`config.mk`:
```
export PLATFORM = ihp-sg13g2
export DESIGN_NAME = lu_recompose
export DESIGN_NICKNAME = d
export VERILOG_FILES = /design/src/rtl/lu_recompose.sv
export SDC_FILE = /design/constraint.sdc
export NUM_CORES = 2
export LEC_CHECK = 0
export BUFFER_PORTS_ARGS = -buffer_cell sg13g2_buf_2
export CORE_MARGIN = 20
export CORE_UTILIZATION = 50
export DETAILED_ROUTE_END_ITERATION = 10
export GPL_TIMING_DRIVEN = 0
export PLACE_DENSITY_LB_ADDON = 0.2
export REMOVE_ABC_BUFFERS = 1
export SYNTH_ARGS = -nofsm -noshare
export SYNTH_HDL_FRONTEND = slang
export SYNTH_SLANG_ARGS = --single-unit
```
`constraint.sdc`:
```
create_clock -name clk -period 7.5 [get_ports clk]
set_input_delay 0 -clock clk [delete_from_list [all_inputs] [get_ports clk]]
set_output_delay 0 -clock clk [all_outputs]
set_load 0.01 [all_outputs]
```
`src/rtl/lu_recompose.sv`:
```
// lu_recompose: rebuilds A = L*U from a unit-lower L and an upper U with one
// multiply-accumulate per clock. L and U are loaded through a write port and the
// result A is read back through a registered read port.
// Optional build macro: LU_RECOMP_OVF_EN enables sticky signed-overflow detection.
module lu_recompose #(
  parameter int N      = 4,
  parameter int DATA_W = 32,
  parameter int ADDR_W = 4
) (
  input  logic              clk,
  input  logic              reset,
  input  logic              wr,
  input  logic              wr_sel,
  input  logic [ADDR_W-1:0] wr_addr,
  input  logic [DATA_W-1:0] wr_data,
  input  logic              start,
  input  logic [ADDR_W-1:0] rd_addr,
  output logic [DATA_W-1:0] rd_data,
  output logic              busy,
  output logic              finish,
  output logic              ovf
);

  localparam int unsigned NN    = N * N;
  localparam int unsigned MEM_D = 2 ** ADDR_W;
  localparam int          IW    = $clog2(N);
  localparam logic [IW-1:0] IMAX = IW'(N - 1);

  typedef enum logic [1:0] {StIdle, StMac, StStore, StDone} state_e;

  state_e state_q, state_d;

  // Memories are sized to the full address space so any address indexes safely.
  logic [DATA_W-1:0] l_mem [MEM_D];
  logic [DATA_W-1:0] u_mem [MEM_D];
  logic [DATA_W-1:0] a_mem [MEM_D];

  logic [IW-1:0]     i_q, j_q, k_q;
  logic [DATA_W-1:0] acc_q;
  logic [DATA_W-1:0] rd_data_q;
  logic              busy_q, finish_q;

  logic              accept_start, mac_en, store_en, last_entry;
  logic [IW-1:0]     min_ij;
  logic [ADDR_W-1:0] l_addr, u_addr, a_addr;
  logic [DATA_W-1:0] l_val, u_val, prod, sum;
  logic              wr_ok;

  assign min_ij     = (i_q < j_q) ? i_q : j_q;
  assign last_entry = (i_q == IMAX) && (j_q == IMAX);
  assign l_addr     = ADDR_W'(i_q) * ADDR_W'(N) + ADDR_W'(k_q);
  assign u_addr     = ADDR_W'(k_q) * ADDR_W'(N) + ADDR_W'(j_q);
  assign a_addr     = ADDR_W'(i_q) * ADDR_W'(N) + ADDR_W'(j_q);
  assign l_val      = l_mem[l_addr];
  assign u_val      = u_mem[u_addr];
  assign sum        = acc_q + prod;
  assign wr_ok      = wr && !busy_q && (32'(wr_addr) < NN);

`ifdef LU_RECOMP_OVF_EN
  logic [2*DATA_W-1:0] prod_full;
  logic                prod_ovf, acc_ovf, ovf_q;

  // Sign-extended operands: the low 2*DATA_W bits equal the signed product.
  assign prod_full = {{DATA_W{l_val[DATA_W-1]}}, l_val} * {{DATA_W{u_val[DATA_W-1]}}, u_val};
  assign prod      = prod_full[DATA_W-1:0];
  assign prod_ovf  = (prod_full[2*DATA_W-1:DATA_W-1] != '0) &&
                     (prod_full[2*DATA_W-1:DATA_W-1] != '1);
  assign acc_ovf   = (acc_q[DATA_W-1] == prod[DATA_W-1]) && (sum[DATA_W-1] != acc_q[DATA_W-1]);

  // Sticky overflow flag, cleared by reset or an accepted start.
  always_ff @(posedge clk) begin
    if (reset) begin
      ovf_q <= 1'b0;
    end else if (accept_start) begin
      ovf_q <= 1'b0;
    end else if (mac_en && (prod_ovf || acc_ovf)) begin
      ovf_q <= 1'b1;
    end
  end

  assign ovf = ovf_q;
`else
  // Low DATA_W bits of the product are sign-independent.
  assign prod = l_val * u_val;
  assign ovf  = 1'b0;
`endif

  // Next-state decode and per-state control strobes.
  always_comb begin
    state_d      = state_q;
    accept_start = 1'b0;
    mac_en       = 1'b0;
    store_en     = 1'b0;
    unique case (state_q)
      StIdle, StDone: begin
        if (start) begin
          state_d      = StMac;
          accept_start = 1'b1;
        end
      end
      StMac: begin
        mac_en = 1'b1;
        if (k_q == min_ij) state_d = StStore;
      end
      StStore: begin
        store_en = 1'b1;
        state_d  = last_entry ? StDone : StMac;
      end
      default: state_d = StIdle;
    endcase
  end

  // State register.
  always_ff @(posedge clk) begin
    if (reset) state_q <= StIdle;
    else       state_q <= state_d;
  end

  // Loop indices, accumulator, status flags and registered read port.
  always_ff @(posedge clk) begin
    if (reset) begin
      i_q       <= '0;
      j_q       <= '0;
      k_q       <= '0;
      acc_q     <= '0;
      busy_q    <= 1'b0;
      finish_q  <= 1'b0;
      rd_data_q <= '0;
    end else begin
      rd_data_q <= (32'(rd_addr) < NN) ? a_mem[rd_addr] : '0;
      if (accept_start) begin
        i_q      <= '0;
        j_q      <= '0;
        k_q      <= '0;
        acc_q    <= '0;
        busy_q   <= 1'b1;
        finish_q <= 1'b0;
      end
      if (mac_en) begin
        acc_q <= sum;
        if (k_q != min_ij) k_q <= k_q + 1'b1;
      end
      if (store_en) begin
        acc_q <= '0;
        k_q   <= '0;
        if (last_entry) begin
          i_q      <= '0;
          j_q      <= '0;
          busy_q   <= 1'b0;
          finish_q <= 1'b1;
        end else if (j_q != IMAX) begin
          j_q <= j_q + 1'b1;
        end else begin
          j_q <= '0;
          i_q <= i_q + 1'b1;
        end
      end
    end
  end

  // Storage writes; contents survive reset, but a reset edge blocks the result store.
  always_ff @(posedge clk) begin
    if (wr_ok && !wr_sel) l_mem[wr_addr] <= wr_data;
    if (wr_ok && wr_sel)  u_mem[wr_addr] <= wr_data;
    if (store_en && !reset) a_mem[a_addr] <= acc_q;
  end

  assign rd_data = rd_data_q;
  assign busy    = busy_q;
  assign finish  = finish_q;

endmodule

```
==> flow_metrics.py <==
metrics = {
    "setup_path": {
        "worst_ep_arrival_time_ns": 7.17,
        "required_ns": 7.80,
        "cp-start-kind": "flip-flop",
        "reg2reg_depth": 44,
        "crit_fanout": 8,
        "cp_slowest_cell": "dfrbpq_2",
        "crit_path_end_kind": "flip-flop",
        "crit_type": "flip-flop to flip-flop",
        "critPathMaxStageDelay_ns": 0.31,
    },
    "floorplan": {
        "die_h_um": 633.4,
        "die_w_um": 633.4,
        "ios": 80,
        "start_util_pct": 50.37,
        "fp.coreArea_sq_um": 349600,
        "nWellTaps": 0,
        "die-area_sq_um": 401200,
        "rows": 156,
    },
    "run": {
        "maxCapViolCount": 0,
    },
    "grt": {
        "grt_max_degree": 17,
        "grt_pass1_wl_mm": 594.1,
        "gr-total-overflow": 0,
        "grt_pass1_vias": 69890,
        "antenna_found_initial": 24,
        "grt_use_metal3_pct": 21.15,
        "metal2_usage_pct": 30.43,
        "grt.busiest_layer": "Metal2",
        "globalRoutemetal4Util_pct": 1.633,
        "gr-usage-all-layers_pct": 13.10,
    },
    "clock_network": {
        "clock_sinks": 1610,
        "h-tree-depth": 5,
        "cts.clk_slew.worst_paths_ns": 0.03,
        "cts_tree": "done",
        "cts_root_buf": "buf_16",
        "numCtsBuffers": 251,
        "clockBufferDepth": 4,
        "worstSkewPairLatency_ns": 0.51,
    },
    "placement": {
        "port_buffers": 78,
        "dpl.hpwl_mm": 327.4,
        "routabilityCongestion": 0.4699,
        "dp.cells": 10260,
    },
    "routing": {
        "drt_wl_total_mm": 421.1,
        "vias": 70400,
        "viasPerCell": 6.571,
        "drc_errors": 0,
        "wire_per_inst_um": 39.30,
        "ant_nets": 0,
        "drt-initial-drc-count": 4942,
        "firstDrtPassIters": 5,
    },
    "cells_and_area": {
        "final_cells": 10710,
        "final_cell_mix": "1610 x tiehi, 1604 x dfrbpq_1, 1567 x mux2_1",
        "synthToLayoutAreaGrowth_pct": 13.56,
        "drive_gt1_share_pct": 5.629,
        "layout.nets": 10750,
        "final_common_cell": "tiehi",
    },
    "sta": {
        "whs_ns": 0.2297,
        "worstMarginPinSlew_ns": 0.8472,
        "max_clock_freq_mhz": 145.7,
        "drv_slew": 0,
        "fin_crit_sh_pct": 91.50,
        "final_hold_viol_count": 0,
        "relSlewSlack_pct": 66.21,
        "setup_viol": 0,
        "period_minus_slack_ns": 6.863,
        "setup_tns_ns": 0,
        "fin_skew_ns": 0.09181,
        "drv_fanout": 1,
    },
    "synthesis": {
        "yosysSeqAreaShare_pct": 44.80,
        "ys_types": 42,
        "netlist_instances": 8680,
        "synth_flop_cell": "dfrbpq_1",
        "avgSynthCellArea_sq_um": 20.28,
        "ys_warn_count": 1,
        "synth_area_sq_um": 176100,
        "ys_ff_latch": 1610,
    },
    "pwr": {
        "total_power_mw": 28.95,
        "vdd_drop_max_mv": 15.76,
        "powerDensity_nw_per_um2": 144.8,
        "power.leakage_nw": 10650,
    },
    "outcome": {
        "run_status": "finished with violations",
        "violations": "max-fanout violations",
    },
    "hold_path": {
        "whs_path_depth": 4,
        "holdCritPathClass": "input port to flip-flop",
    },
}
-- Yosys cell counts (all sizes together), types with 6 or more instances --
| cell | n | area [sq um] |
|---|---|---|
| dfrbpq | 1610 | 78870 |
| mux2 | 1568 | 28450 |
| buf | 1072 | 10450 |
| nand2 | 813 | 5937 |
| xnor2 | 744 | 10800 |
| mux4 | 470 | 17910 |
| nor2 | 398 | 2899 |
| o21ai | 359 | 3257 |
| a21oi | 312 | 2890 |
| xor2 | 216 | 3135 |
| a21o | 156 | 1983 |
| a22oi | 134 | 1454 |
| and2 | 116 | 1052 |
| nand3 | 113 | 1025 |
| nor2b | 104 | 947.1 |
| inv | 95 | 522.5 |
| nand2b | 86 | 780.2 |
| nor3 | 57 | 517.1 |
| a221oi | 56 | 812.9 |
| or2 | 43 | 391.9 |
| nand4 | 33 | 359.3 |
| and3 | 28 | 355.6 |
| nor4 | 28 | 348.4 |
| or3 | 24 | 304.8 |
| and4 | 19 | 275.8 |
| nand3b | 18 | 228.6 |
| or4 | 6 | 87.09 |
-- path summary, 6_finish.rpt --
kind / slack [ns] / from / end
worst max register to register: 0.64 / i_q[1]$_SDFF_PP0_ / acc_q[31]$_SDFFE_PP0P_
worst min-delay path: 0.23 / reset / rd_data[24]$_SDFF_PP0_
worst max-delay path: 0.64 / i_q[1]$_SDFF_PP0_ / acc_q[31]$_SDFFE_PP0P_
worst min register to register: 0.31 / finish$_SDFF_PP0_ / finish$_SDFF_PP0_
-- logic make-up (layout without fill, tap and decap cells) --
| group | count (synthesis) | count (layout) | share of synthesized area [%] |
|---|---|---|---|
| other | 2 | 1613 | 0.008245 |
| buffers and inverters | 1167 | 1590 | 6.233 |
| flip-flops | 1610 | 1610 | 44.80 |
| XOR/XNOR | 960 | 960 | 7.915 |
| multiplexers | 2038 | 2038 | 26.33 |
| AND/OR/NAND/NOR | 1886 | 1886 | 8.809 |
| AO/OA/AOI/OAI | 1017 | 1017 | 5.905 |
-- final cells by class --
cell class	instances	area, sq um
Antenna cell	2	10.89
Clock buffer	261	11840
Clock inverter	3	21.77
Fill cell	17500	149600
Inverter	95	535.2
Multi-Input combinational cell	5901	86280
Sequential cell	1610	78880
Tie cell	1611	11690
Timing Repair Buffer	1231	10680
-- power by group --
group          switching, mW  internal [mW]
Combinational           4.45           3.40
Clock                   2.67           5.06
Sequential             0.347           13.0
Total                   7.47           21.5
-- registers in the layout, indices dropped and copies added (netlist names) --
signal	flops
u_mem	512
acc_q	32
a_mem	512
rd_data	32
i_q	2
finish	1
k_q	2
busy	1
j_q	2
state_q	2
l_mem	512
-- timing repair --
item                                    CTS  global route
hold buffers                             42            26
endpoints found under the setup margin   15             5
setup buffers                            48            96
pin swaps                                28            58
hold endpoints to repair                664           134
gates resized for setup                 103           134
-- layer usage --
metal / vias to the layer above / wire (um)
Metal1: 34370 / -
Metal3: 2480 / 184900
Metal4: 147 / 27660
Metal2: 33400 / 206700
Metal5: - / 1750
-- through the flow --
stage,instance area [sq um],setup WS (ns),utilization (%)
3_3_place_gp,178000,-8.629,50.92
5_1_grt,199900,-0.04974,57.19
2_1_floorplan,177300,-3.319,-
4_1_cts,198200,0.02315,56.69
6_report,199900,0.6374,57.20
3_5_place_dp,185000,-1.781,52.92
-- worst max-delay path: cells and delay by family (launching register included) --
| kind | cells | cell delay (ns) |
|---|---|---|
| AND/OR/NAND/NOR | 8 | 1.15 |
| XOR/XNOR | 7 | 1.05 |
| buffers and inverters | 11 | 1.75 |
| flip-flops | 1 | 0.31 |
| AO/OA/AOI/OAI | 18 | 2.40 |
(Power assumes the default switching activity.)
